File: src/rtl/rf_wb_arbiter_pkg.sv
// Shared definitions for the register-file write-port arbiter.
//   XLEN_DEF  : default data width
//   DEPTH_DEF : default refill FIFO depth
//   REG_X0    : hard-wired zero register index
//   refill_t  : refill entry layout {rd, data} at the default width
package rf_wb_arbiter_pkg;

  localparam int unsigned XLEN_DEF  = 32;
  localparam int unsigned DEPTH_DEF = 2;
  localparam int unsigned RD_W      = 5;
  localparam int unsigned NREGS     = 32;

  localparam logic [RD_W-1:0] REG_X0 = 5'd0;

  typedef struct packed {
    logic [RD_W-1:0]     rd;
    logic [XLEN_DEF-1:0] data;
  } refill_t;

endpackage

File: src/rtl/rf_wb_fifo.sv
// Synchronous FIFO buffering late load refills.
// Ports:
//   clk, RST       : clock, asynchronous active-low reset
//   push, wdata    : write request and entry (ignored when full without pop)
//   pop            : drop the head entry (ignored when empty)
//   rdata          : current head entry
//   full, empty    : occupancy flags
// Pointers carry one extra wrap bit so full and empty are distinguishable.
module rf_wb_fifo
  import rf_wb_arbiter_pkg::*;
#(
  parameter int unsigned DEPTH = DEPTH_DEF,
  parameter int unsigned W     = RD_W + XLEN_DEF
) (
  input  logic         clk,
  input  logic         RST,
  input  logic         push,
  input  logic         pop,
  input  logic [W-1:0] wdata,
  output logic [W-1:0] rdata,
  output logic         full,
  output logic         empty
);

  localparam int unsigned AW = $clog2(DEPTH);
  localparam int unsigned PW = AW + 1;

  logic [W-1:0]  mem [DEPTH];
  logic [PW-1:0] wptr;
  logic [PW-1:0] rptr;
  logic          do_push;
  logic          do_pop;

  assign empty   = (wptr == rptr);
  assign full    = (wptr == {~rptr[PW-1], rptr[AW-1:0]});
  assign do_pop  = pop && !empty;
  // A push into a full FIFO is legal when the head leaves in the same cycle.
  assign do_push = push && (!full || do_pop);
  assign rdata   = mem[rptr[AW-1:0]];

  // Storage array; contents need no reset since pointers gate visibility.
  always_ff @(posedge clk) begin
    if (do_push) mem[wptr[AW-1:0]] <= wdata;
  end

  // Pointer update.
  always_ff @(posedge clk or negedge RST) begin
    if (!RST) begin
      wptr <= '0;
      rptr <= '0;
    end else begin
      if (do_push) wptr <= wptr + PW'(1);
      if (do_pop)  rptr <= rptr + PW'(1);
    end
  end

endmodule

File: src/rtl/rf_wb_arbiter.sv
// Register-file write-port arbiter and load-miss scoreboard.
// Ports:
//   clk, RST                    : clock, asynchronous active-low reset
//   wb_we/wb_rd/wb_data         : pipeline writeback (always wins the port)
//   miss_issue/miss_rd          : mark a destination pending on a cache miss
//   mem_valid/mem_rd/mem_data   : late refill data; mem_ready accepts it
//   dec_rs1/dec_rs2/dec_rd      : decode indices checked against busy
//   stall                       : decode must hold
//   WE3/A3/WD3                  : register file write port (combinational)
// Optional build macro: RF_WB_BYPASS_EN lets a refill skip an empty FIFO
// and write in its arrival cycle when the pipeline is not writing.
module rf_wb_arbiter
  import rf_wb_arbiter_pkg::*;
#(
  parameter int unsigned DEPTH = DEPTH_DEF,
  parameter int unsigned XLEN  = XLEN_DEF
) (
  input  logic            clk,
  input  logic            RST,
  input  logic            wb_we,
  input  logic [4:0]      wb_rd,
  input  logic [XLEN-1:0] wb_data,
  input  logic            miss_issue,
  input  logic [4:0]      miss_rd,
  input  logic            mem_valid,
  input  logic [4:0]      mem_rd,
  input  logic [XLEN-1:0] mem_data,
  output logic            mem_ready,
  input  logic [4:0]      dec_rs1,
  input  logic [4:0]      dec_rs2,
  input  logic [4:0]      dec_rd,
  output logic            stall,
  output logic            WE3,
  output logic [4:0]      A3,
  output logic [XLEN-1:0] WD3
);

  localparam int unsigned EW = RD_W + XLEN;

  logic [NREGS-1:0] busy;
  logic [NREGS-1:0] busy_set;
  logic [NREGS-1:0] busy_clr;
  logic [EW-1:0]    head;
  logic [4:0]       head_rd;
  logic [XLEN-1:0]  head_data;
  logic             fifo_full;
  logic             fifo_empty;
  logic             wb_eff;
  logic             head_grant;
  logic             byp;
  logic             push;
  logic [4:0]       ref_rd;
  logic [XLEN-1:0]  ref_data;
  logic             ref_we;

  assign head_rd   = head[EW-1 -: RD_W];
  assign head_data = head[XLEN-1:0];

  // Writes to x0 are dropped and leave the port free for refills.
  assign wb_eff     = wb_we && (wb_rd != REG_X0);
  assign head_grant = !fifo_empty && !wb_eff;

`ifdef RF_WB_BYPASS_EN
  assign byp = RST && mem_valid && fifo_empty && !wb_eff;
`else
  assign byp = 1'b0;
`endif

  assign mem_ready = RST && (!fifo_full || head_grant);
  assign push      = mem_valid && mem_ready && !byp;

  // Refill source: bypassed arrival or FIFO head; rd=0 entries retire silently.
  assign ref_rd   = byp ? mem_rd   : head_rd;
  assign ref_data = byp ? mem_data : head_data;
  assign ref_we   = (byp || head_grant) && (ref_rd != REG_X0);

  // Write-port mux, held at zero while in reset.
  always_comb begin
    WE3 = 1'b0;
    A3  = '0;
    WD3 = '0;
    if (RST) begin
      if (wb_eff) begin
        WE3 = 1'b1;
        A3  = wb_rd;
        WD3 = wb_data;
      end else if (ref_we) begin
        WE3 = 1'b1;
        A3  = ref_rd;
        WD3 = ref_data;
      end
    end
  end

  rf_wb_fifo #(
    .DEPTH (DEPTH),
    .W     (EW)
  ) u_fifo (
    .clk   (clk),
    .RST   (RST),
    .push  (push),
    .pop   (head_grant),
    .wdata ({mem_rd, mem_data}),
    .rdata (head),
    .full  (fifo_full),
    .empty (fifo_empty)
  );

  // Scoreboard masks; a same-cycle set overrides the clear.
  always_comb begin
    busy_set = '0;
    busy_clr = '0;
    if (miss_issue && (miss_rd != REG_X0)) busy_set = NREGS'(1) << miss_rd;
    if (ref_we)                            busy_clr = NREGS'(1) << ref_rd;
  end

  always_ff @(posedge clk or negedge RST) begin
    if (!RST) busy <= '0;
    else      busy <= ((busy & ~busy_clr) | busy_set) & ~NREGS'(1);
  end

  assign stall = RST && (busy[dec_rs1] || busy[dec_rs2] || busy[dec_rd]);

endmodule

File: config.mk
export PLATFORM = ihp-sg13g2
export DESIGN_NAME = rf_wb_arbiter
export DESIGN_NICKNAME = d
export VERILOG_FILES = /design/src/rtl/rf_wb_arbiter_pkg.sv /design/src/rtl/rf_wb_fifo.sv /design/src/rtl/rf_wb_arbiter.sv
export SDC_FILE = /design/constraint.sdc
export NUM_CORES = 1
export LEC_CHECK = 0
export BUFFER_PORTS_ARGS = -buffer_cell sg13g2_buf_2
export CAP_MARGIN = 20
export CORE_MARGIN = 25
export CORE_UTILIZATION = 51
export DETAILED_ROUTE_END_ITERATION = 7
export PLACE_DENSITY = 0.77
export SYNTH_ARGS = -nofsm -noshare
export SYNTH_HDL_FRONTEND = slang
export SYNTH_SLANG_ARGS = --single-unit
export TNS_END_PERCENT = 1
File: constraint.sdc
create_clock -name clk -period 1.1 [get_ports clk]
set_input_delay 0.055 -clock clk [delete_from_list [all_inputs] [get_ports clk]]
set_output_delay 0.055 -clock clk [all_outputs]
set_load 0.005 [all_outputs]
==> results of run 1 <==
## path summary, 6_finish.rpt
check	from	endpoint	slack, ns
hold / removal	miss_issue	busy[28]$_DFF_PN0_	0.04
setup reg to reg	u_fifo.rptr[0]$_DFFE_PN0P_	u_fifo.mem[0][14]$_DFFE_PP_	-0.28
max in group asynchronous	RST	busy[18]$_DFF_PN0_	0.46
hold reg to reg	u_fifo.mem[0][10]$_DFFE_PP_	u_fifo.mem[0][10]$_DFFE_PP_	0.32
min in group asynchronous	RST	busy[11]$_DFF_PN0_	0.09
setup / recovery	u_fifo.rptr[0]$_DFFE_PN0P_	WD3[8]	-0.34
## through the flow
step | instances | area (um2) | worst slack (ns) | TNS [ns] | hold slack (ns)
after floorplan | 637 | 11800 | 0.0003935 | 0 | 0.1520
after global placement | 851 | 13660 | -0.1694 | -10.16 | 0.2524
after detailed placement | 851 | 13660 | -0.2161 | -16.86 | 0.2552
after CTS | 921 | 15270 | -0.3357 | -36.50 | 0.007160
after global routing | 923 | 15470 | -0.4587 | -52.29 | 0.03418
final | 923 | 15470 | -0.3450 | -35.78 | 0.03680
## sequential cells by signal, indices dropped and copies added, names as in the netlist
register	cells
u_fifo.rptr	2
u_fifo.mem	74
u_fifo.wptr	2
busy	31
## cells by family (layout without fill, tap and decap cells)
logic type      after synthesis  count (layout)  synth area share, %
flops                       109             109                47.37
compound gates              123             123                10.84
mux                         142             142                25.16
xor+xnor                      6               6               0.7725
other cells                   1              74              0.06438
buf+inv                      51             337                5.858
simple gates                132             132                9.946
## worst max-delay path, delay by kind of cell, from the launching register on
kind | cells | cell delay, ns
AND/OR/NAND/NOR | 3 | 0.23
buffers and inverters | 5 | 0.46
AO/OA/AOI/OAI | 2 | 0.18
flip-flops | 1 | 0.21
## layout make-up
cell class	instances	area, um2	area share, %
tie	74	537.1	3.473
multi-input combinational	403	5351	34.60
sequential	109	5343	34.55
clock inverter	3	16.33	0.1056
clock buffer	17	749.3	4.845
inverter	10	54.43	0.3519
timing repair buffer	307	3415	22.08
## layer usage
layer	global-route usage [%]	vias up
Metal5	0	-
Metal4	0.6646	0
Metal3	13.54	201
Metal2	23.56	2626
Metal1	-	2799
## power by group through the flow
stage / clock network (mW) / logic (mW) / registers (mW)
after floorplan: 0 / 4.13 / 8.68
after global placement: 0 / 5.88 / 8.82
after detailed placement: 0 / 6.04 / 8.93
after CTS: 3.32 / 6.56 / 8.91
after global routing: 3.44 / 7.46 / 9.08
final: 3.28 / 6.92 / 8.93
## cell usage in the layout (no fill, tap or decap), drive strengths merged, types with 4 or more instances in the layout
master / count
dlygate4sd3: 39
buf: 285
dfrbpq: 109
a221oi: 4
nand2: 20
mux2: 129
nand2b: 10
nor2: 53
nand3: 8
nor4: 7
nor2b: 15
tiehi: 74
o21ai: 74
a22oi: 36
a21oi: 8
inv: 13
nor3: 13
mux4: 13
## timing repair
action | 4_1_cts | 5_1_grt
cloned | 0 | 0
endpoints found under the hold margin | 75 | 0
setup buffers | 11 | 3
setup endpoints to repair | 139 | 147
resized for setup | 26 | 22
pin swaps | 27 | 21
hold buffers | 39 | 0
==> results.ini, run 1 <==
[place]
io_buffers=138
finalWeightedCongestion=0.5658
dp_hpwl_um=21150

[final_layout]
drive_above_1_share_pct=24.38
nets=1021
fillers=873
final_util_pct=72.83
area_growth_pct=37.17
n_antenna_cell=0

[worst_setup_path]
path_common_cell=buf_8
critPathCaptureType=output port
start_kind=register
rr_worst_depth=11
cp_slowest_cell=dfrbpq_2
path_cells=buf_8 > buf_1 > a21oi_2 > nor3_2 > nor2b_2 > buf_8 > buf_8 > a22oi_1 > nor2_2 > buf_2
critPathKind=register to output port
critPathMaxStageDelay_ns=0.21
required_ns=1.04
cp_max_fo=7
crit_arrival_ns=1.39

[logic_synthesis]
synthCells=564
ys_seq_area_share_pct=47.37
synth_flop_cell=dfrbpq_1
syn_area_um2=11270
yosys_warnings=1
synth_area_leaders=dfrbpq_1 47%, mux2_1 21%, o21ai_1 6.0%
yosysMostFrequentCell=mux2_1
avgSynthCellArea_um2=19.99
synth_cell_types=33
synthTopCellsByCount=129 x mux2_1, 109 x dfrbpq_1, 74 x o21ai_1, 51 x nor2_1, 36 x a22oi_1
synth_top_area_share_pct=47.37
synth_top_area_cell=dfrbpq_1
ys_ff_latch=109

[timing]
drv_fanout=1
skew_ns=0.003638
fin_crit_ns=1.445
slew_headroom_pct=88.89
min_period_over_period_pct=131.4
setup_viol=146
hold_viol=0
final.setup.worst_slack_ns=-0.3450
worstMarginPinSlew_ns=0.2787
slew_viol_final=0
rsz0062_at_grt=yes
fmax_mhz=692.1

[run_status]
violations=fanout limit, setup timing
run_status=finished, violations left

[cts]
clkLatencyLatePin_ns=0.29
h-tree-depth=4
cts_root_buffer=buf_8
cts_tree=built
path_clk_slew_ns=0.03
cts_sinks=109
cts_buffer_depth=2
cts_made_buffers=17

[detailed_routing]
wl_um=27700
antenna_left=0
drt-wirelength-per-cell_um=30.01
wl_metal2_um=14600
metal4_length_um=1564
top_layer=Metal4
drt_iter0_markers=290
via_per_inst=6.095
remaining_drc_errors=0
firstDrtPassIters=4
metal3_length_um=11540
via_count=5626

[global_route]
grt_pass1_wl_um=41320
grt_overflow=0
grt_start_max_net_pins=17
antenna_found_initial=0
track_usage_pct=9.146
grt_pass1_vias=5809

[pwr]
swShare_pct=25.60
power_per_cell_area_nw_per_um2=1236
switching_power_mw=4.895
worst_ir_drop_vdd_uv=11730
finalPower_mw=19.12
pwr-share-seq_pct=46.7
leakage_nw=504.3
clockPowerShare_pct=17.1
p_int_mw=14.23
combPwrFrac_pct=36.2

[worst_hold_path]
hold_path_class=input pin to register
hold_path_depth=3

[floorplanning]
die_y_um=198.7
io_pins=139
initial_core_util_pct=53.09
nWellTaps=0
row_count=38
die_x_um=198.7
core_area_um2=21240
die_area_um2=39480

[flow_run]
cap_violations=0

Power figures use the tool's default switching activity.
==> run 2, diff against run 1 <==
--- a/config.mk
+++ b/config.mk
@@ -10,7 +10,9 @@
 export CORE_MARGIN = 25
 export CORE_UTILIZATION = 51
 export DETAILED_ROUTE_END_ITERATION = 7
+export HOLD_SLACK_MARGIN = 0.12
 export PLACE_DENSITY = 0.77
+export SLEW_MARGIN = 0
 export SYNTH_ARGS = -nofsm -noshare
 export SYNTH_HDL_FRONTEND = slang
 export SYNTH_SLANG_ARGS = --single-unit
==> results.ini, run 2 (same netlist as run 1, synthesis figures left out) <==
[detailed_routing]
drt-wirelength-per-cell_um=29.84  ; was 30.01 um
wl_metal2_um=14950  ; was 14600 um
metal3_length_um=11560  ; was 11540 um
via_per_inst=6.097  ; was 6.095
firstDrtPassIters=5  ; was 4
antenna_left=0  ; unchanged
wl_um=27810  ; was 27700 um
via_count=5682  ; was 5626
drt_iter0_markers=298  ; was 290
remaining_drc_errors=0  ; unchanged
metal4_length_um=1307  ; was 1564 um

[timing]
fmax_mhz=689.8  ; was 692.1 MHz
slew_viol_final=0  ; unchanged
fin_crit_ns=1.450  ; was 1.445 ns
tns_ns=-35.52  ; was -35.78 ns
final.setup.worst_slack_ns=-0.3497  ; was -0.3450 ns
drv_fanout=1  ; unchanged
min_period_over_period_pct=131.8  ; was 131.4%
skew_ns=0.004479  ; was 0.003638 ns
slew_headroom_pct=88.26  ; was 88.89%
hold_viol=0  ; unchanged
setup_viol=146  ; unchanged
rsz0062_at_grt=yes  ; unchanged
worstMarginPinSlew_ns=0.2944  ; was 0.2787 ns

[global_route]
grt_overflow=0  ; unchanged
grt_pass1_wl_um=41570  ; was 41320 um
antenna_found_initial=0  ; unchanged
grt_start_max_net_pins=17  ; unchanged
grt_pass1_vias=5845  ; was 5809
track_usage_pct=9.208  ; was 9.146%

[worst_setup_path]
critPathKind=register to output port  ; unchanged
start_kind=register  ; unchanged
crit_arrival_ns=1.39  ; about the same
required_ns=1.04  ; about the same
cp_max_fo=7  ; unchanged
path_common_cell=buf_8  ; unchanged
critPathMaxStageDelay_ns=0.21  ; about the same
critPathCaptureType=output port  ; unchanged
cp_slowest_cell=dfrbpq_2  ; unchanged
path_cells=buf_8 > buf_1 > a21oi_2 > nor3_2 > nor2b_2 > buf_8 > buf_8 > a22oi_1 > nor2_2 > buf_2  ; unchanged

[worst_hold_path]
hold_path_class=input pin to register  ; unchanged

[cts]
cts_root_buffer=buf_8  ; unchanged
path_clk_slew_ns=0.03  ; about the same
cts_buffer_depth=2  ; unchanged
clkLatencyLatePin_ns=0.29  ; about the same
cts_made_buffers=17  ; unchanged
cts_tree=built  ; unchanged
cts_sinks=109  ; unchanged
h-tree-depth=4  ; unchanged

[pwr]
leakage_nw=499.6  ; was 504.3 nW
power_per_cell_area_nw_per_um2=1225  ; was 1236 nW/um2
worst_ir_drop_vdd_uv=11730  ; about the same

[floorplanning]
die_x_um=198.7  ; unchanged
core_area_um2=21240  ; unchanged
nWellTaps=0  ; unchanged
die_y_um=198.7  ; unchanged
io_pins=139  ; unchanged
die_area_um2=39480  ; unchanged
initial_core_util_pct=53.09  ; unchanged
row_count=38  ; unchanged

[place]
io_buffers=138  ; unchanged
finalWeightedCongestion=0.5658  ; unchanged
dp_cells=851  ; unchanged
dp_hpwl_um=21150  ; unchanged
post_dp_cell_area_um2=13660  ; unchanged

[final_layout]
multiInputGateArea_um2=5351  ; unchanged
fillers=858  ; was 873
fin_cells=932  ; was 923
drive_above_1_share_pct=24.14  ; was 24.38%
mostFrequentLayoutCells=147 x buf_2, 129 x mux2_1, 107 x dfrbpq_1  ; unchanged
seq_area_um2=5343  ; unchanged
nets=1030  ; was 1021
final_util_pct=73.52  ; was 72.83%
layout_commonest_cell=buf_2  ; unchanged
area_growth_pct=38.48  ; was 37.17%
n_antenna_cell=0  ; unchanged
fin_area_um2=15610  ; was 15470 um2
largest_reg_flops=74  ; unchanged

[run_status]
run_status=finished, violations left  ; unchanged
violations=fanout limit, setup timing  ; unchanged

[flow_run]
cap_violations=0  ; unchanged

run 2: cell types whose count changed in the layout (fill, tap and decap cells not counted):
cell	change
dlygate4sd3_1	+9
run 2: worst max-delay path: cells and delay by family (launching register included):
family,cells,cell delay [ns]
DFF,1,0.21
buffers and inverters,5,0.46
AOI/OAI and AO/OA,2,0.18
and+or+nand+nor,3,0.23
run 2: final timing paths:
check                                       startpoint  cells after the start                     endpoint  slack (ns)
setup / recovery            u_fifo.rptr[0]$_DFFE_PN0P_                     10                       WD3[8]       -0.35
hold / removal                                     RST                      6   u_fifo.wptr[0]$_DFFE_PN0P_        0.16
setup reg to reg            u_fifo.rptr[0]$_DFFE_PN0P_                     10  u_fifo.mem[1][22]$_DFFE_PP_       -0.28
hold reg to reg            u_fifo.mem[0][10]$_DFFE_PP_                      1  u_fifo.mem[0][10]$_DFFE_PP_        0.32
max in group asynchronous                          RST                      4           busy[18]$_DFF_PN0_        0.48
min in group asynchronous                          RST                      3           busy[13]$_DFF_PN0_        0.26
run 2: final cells by class:
cell class,count,area share (%)
clock buffers,17,4.800
clock inverters,3,0.1046
inverters,10,0.3486
multi-input cells,403,34.27
flip-flops and latches,109,34.22
tie cells,74,3.440
repair buffers,316,22.81
run 2: routing by layer:
layer | global-route usage [%] | share of wire (%)
Metal2 | 23.79 | 54
Metal4 | 0.6646 | 4.7
Metal5 | 0 | 0.0036
Metal3 | 13.58 | 42
run 2: where the power goes:
group          switching [mW]  total [mW]  internal [mW]
sequential              0.843        8.92           8.08
combinational            2.96        6.94           3.98
clock                    1.09        3.27           2.18
run 2: through the flow:
stage	setup WS, ns	total power [mW]	hold WS [ns]
final	-0.3497	19.13	0.1635
after global routing	-0.4592	20.00	0.1879
after CTS	-0.3357	18.81	0.1469
after detailed placement	-0.2161	14.97	0.2552
after global placement	-0.1694	14.70	0.2524
after floorplan	0.0003935	12.81	0.1520
run 2: timing repair:
item	in CTS	in global routing
gates resized for setup	26	22
gates cloned	0	0
endpoints found under the setup margin	139	147
pin swaps	27	20
setup buffers	11	3
hold buffers	48	0
hold endpoints to repair	107	0
==> run 3, diff against run 2 <==
--- a/config.mk
+++ b/config.mk
@@ -15,5 +15,6 @@
 export SLEW_MARGIN = 0
 export SYNTH_ARGS = -nofsm -noshare
 export SYNTH_HDL_FRONTEND = slang
+export SYNTH_HIERARCHICAL = 1
 export SYNTH_SLANG_ARGS = --single-unit
 export TNS_END_PERCENT = 1
==> results.ini, run 3 <==
[run_status]
run_status=finished, violations left  ; unchanged
violations=fanout limit, setup timing  ; unchanged

[worst_setup_path]
start_kind=register  ; unchanged
cp_slowest_cell=dfrbpq_2  ; unchanged
critPathCaptureType=output port  ; unchanged
required_ns=1.04  ; about the same
critPathKind=register to output port  ; unchanged
path_cells=buf_8 > mux2_1 > or2_1 > nor3_2 > nor2b_2 > buf_8 > buf_16 > a22oi_1 > nor2_2 > buf_2  ; was buf_8 > buf_1 > a21oi_2 > nor3_2 > nor2b_2 > buf_8 > buf_8 > a22oi_1 > nor2_2 > buf_2
crit_arrival_ns=1.52  ; was 1.39 ns
critPathMaxStageDelay_ns=0.20  ; was 0.21 ns
path_common_cell=buf_8  ; unchanged
cp_max_fo=8  ; was 7

[timing]
drv_fanout=1  ; unchanged
final.setup.worst_slack_ns=-0.4788  ; was -0.3497 ns
rsz0062_at_grt=yes  ; unchanged
slew_viol_final=0  ; unchanged
setup_viol=149  ; was 146
fin_crit_ns=1.579  ; was 1.450 ns
skew_ns=0.004082  ; was 0.004479 ns
min_period_over_period_pct=143.5  ; was 131.8%
slew_headroom_pct=88.33  ; was 88.26%
hold_viol=0  ; unchanged
worstMarginPinSlew_ns=0.2925  ; was 0.2944 ns
fmax_mhz=633.4  ; was 689.8 MHz

[logic_synthesis]
synth_flop_cell=dfrbpq_1  ; unchanged
yosysMostFrequentCell=dfrbpq_1  ; was mux2_1
ys_ff_latch=109  ; unchanged
avgSynthCellArea_um2=20.54  ; was 19.99 um2
syn_area_um2=11280  ; was 11270 um2
synth_area_leaders=dfrbpq_1 47%, mux2_1 17%, mux4_1 6.4%  ; was dfrbpq_1 47%, mux2_1 21%, o21ai_1 6.0%
synth_top_area_cell=dfrbpq_1  ; unchanged
synth_compound_area_share_pct=10.95  ; was 10.84%
yosys.area_share.simple_pct=9.993  ; was 9.946%
synthCells=549  ; was 564
synth_comb_area_leader=multiplexers  ; unchanged
yosys_warnings=4  ; was 1
synthMuxAreaShare_pct=25.97  ; was 25.16%
synth_xor_area_share_pct=0.3862  ; was 0.7725%
synthTopCellsByCount=109 x dfrbpq_1, 105 x mux2_1, 70 x o21ai_1, 45 x nor2_1, 41 x a22oi_1  ; was 129 x mux2_1, 109 x dfrbpq_1, 74 x o21ai_1, 51 x nor2_1, 36 x a22oi_1
synth_top_area_share_pct=47.36  ; was 47.37%
ys_seq_area_share_pct=47.36  ; was 47.37%
synth_cell_types=34  ; was 33

[floorplanning]
core_area_um2=21240  ; unchanged
io_pins=139  ; unchanged
row_count=38  ; unchanged
die_y_um=198.7  ; about the same
nWellTaps=0  ; unchanged
initial_core_util_pct=53.10  ; was 53.09%
die_x_um=198.7  ; about the same
die_area_um2=39480  ; about the same

[flow_run]
cap_violations=0  ; unchanged

[cts]
cts_made_buffers=17  ; unchanged
cts_sinks=109  ; unchanged
cts_tree=built  ; unchanged
clkLatencyLatePin_ns=0.29  ; about the same
cts_buffer_depth=2  ; unchanged
path_clk_slew_ns=0.03  ; about the same
cts_root_buffer=buf_8  ; unchanged
h-tree-depth=4  ; unchanged

[global_route]
antenna_found_initial=0  ; unchanged
grt_pass1_vias=5826  ; was 5845
grt_overflow=0  ; unchanged
grt_pass1_wl_um=41050  ; was 41570 um
track_usage_pct=9.101  ; was 9.208%
grt_start_max_net_pins=17  ; unchanged

[pwr]
power_per_cell_area_nw_per_um2=1250  ; was 1225 nW/um2
worst_ir_drop_vdd_uv=19940  ; was 11730 uV
combPwrFrac_pct=36.6  ; was 36.3%
clockPowerShare_pct=16.9  ; was 17.1%
leakage_nw=508.3  ; was 499.6 nW
switching_power_mw=4.956  ; was 4.893 mW
p_int_mw=14.49  ; was 14.24 mW
pwr-share-seq_pct=46.5  ; was 46.6%
swShare_pct=25.49  ; was 25.57%

[detailed_routing]
firstDrtPassIters=4  ; was 5
antenna_left=0  ; unchanged
drt-wirelength-per-cell_um=30.22  ; was 29.84 um
via_per_inst=6.184  ; was 6.097
remaining_drc_errors=0  ; unchanged
drt_iter0_markers=306  ; was 298
wl_um=27290  ; was 27810 um
via_count=5584  ; was 5682

[final_layout]
area_growth_pct=37.94  ; was 38.48%
n_antenna_cell=0  ; unchanged
fin_cells=903  ; was 932
mostFrequentLayoutCells=150 x buf_2, 104 x mux2_1, 97 x dfrbpq_1  ; was 147 x buf_2, 129 x mux2_1, 107 x dfrbpq_1
layout_commonest_cell=buf_2  ; unchanged
largest_reg_flops=74  ; unchanged
nets=1001  ; was 1030
multiInputGateArea_um2=5389  ; was 5351 um2
drive_above_1_share_pct=27.35  ; was 24.14%
seq_area_um2=5362  ; was 5343 um2
final_util_pct=73.25  ; was 73.52%
fillers=840  ; was 858

[place]
finalWeightedCongestion=0.5792  ; was 0.5658
dp_hpwl_um=20510  ; was 21150 um
dp_cells=822  ; was 851
io_buffers=138  ; unchanged
place_ws_ns=-0.4061  ; was -0.2161 ns

[worst_hold_path]
hold_path_class=input pin to register  ; unchanged

[run 3: cell count changes in the layout (fill, tap and decap cells not counted), sizes merged, moves of 5 or more]
cell,before,now
a22oi,36,41
buf,285,264
mux2,129,120
mux4,13,19
nand2,20,15
nand2b,10,19
nand4,1,7
nor2,53,46
nor3,13,8
nor4,7,2
[run 3: area by class of cell]
type / count / area share (%)
Clock buffer: 17 / 4.817
Clock inverter: 3 / 0.1050
Multi-Input combinational cell: 395 / 34.64
Tie cell: 74 / 3.453
Sequential cell: 109 / 34.47
Timing Repair Buffer: 296 / 22.17
Inverter: 9 / 0.3383
[run 3: final timing paths]
path                                        startpoint                          end  slack, ns  cells past startpoint
hold reg to reg            u_fifo/mem[1][15]$_DFFE_PP_  u_fifo/mem[1][15]$_DFFE_PP_       0.32                      1
max in group asynchronous                          RST            busy[9]$_DFF_PN0_       0.51                      3
min in group asynchronous                          RST            busy[8]$_DFF_PN0_       0.27                      3
setup / recovery            u_fifo/rptr[0]$_DFFE_PN0P_                       WD3[9]      -0.48                     10
setup reg to reg            u_fifo/rptr[0]$_DFFE_PN0P_  u_fifo/mem[1][26]$_DFFE_PP_      -0.42                     12
hold / removal                               mem_valid   u_fifo/wptr[1]$_DFFE_PN0P_       0.15                      5
[run 3: metal layers]
layer	vias up	global-route usage, %	wire, um
Metal3	191	13.71	11770
Metal4	0	0.1239	1124
Metal5	-	0	0
Metal1	2769	-	-
Metal2	2624	23.68	14390
[run 3: critical path: cells and delay by family, from the launching register on]
kind / cells / cell delay, ns
muxes: 1 / 0.17
and+or+nand+nor: 4 / 0.38
buffers and inverters: 4 / 0.36
DFF: 1 / 0.20
AOI/OAI and AO/OA: 1 / 0.11
[run 3: kinds of logic (layout without fill, tap and decap cells)]
| family | after synthesis | count (layout) |
|---|---|---|
| buffers and inverters | 44 | 325 |
| other | 1 | 74 |
| multiplexers | 139 | 139 |
| AO/OA/AOI/OAI | 123 | 123 |
| flip-flops | 109 | 109 |
| AND/OR/NAND/NOR | 130 | 130 |
| XOR/XNOR | 3 | 3 |
[run 3: repair_timing]
action / CTS / global route
hold endpoints to repair: 109 / 0
hold buffers: 49 / 0
gates resized for setup: 31 / 22
setup endpoints to repair: 149 / 149
cloned: 0 / 0
setup buffers: 7 / 5
pin swaps: 36 / 21
[run 3: power by group through the flow]
stage / registers, mW / logic [mW] / clock network (mW)
6_report: 9.04 / 7.12 / 3.29
3_3_place_gp: 8.91 / 6.01 / 0
5_1_grt: 9.22 / 7.62 / 3.46
4_1_cts: 9.03 / 6.62 / 3.32
3_5_place_dp: 9.04 / 6.18 / 0
2_1_floorplan: 8.68 / 4.42 / 0
[run 3: per-stage QoR]
stage | hold slack (ns) | power (mW) | setup TNS (ns) | cell area (um2)
after floorplan | 0.1520 | 13.10 | -37.10 | 11870
after global placement | 0.2522 | 14.92 | -34.94 | 13610
after detailed placement | 0.2535 | 15.22 | -40.11 | 13610
after CTS | 0.1256 | 18.97 | -47.80 | 15340
after global routing | 0.1429 | 20.31 | -66.98 | 15550
final | 0.1460 | 19.45 | -53.38 | 15550
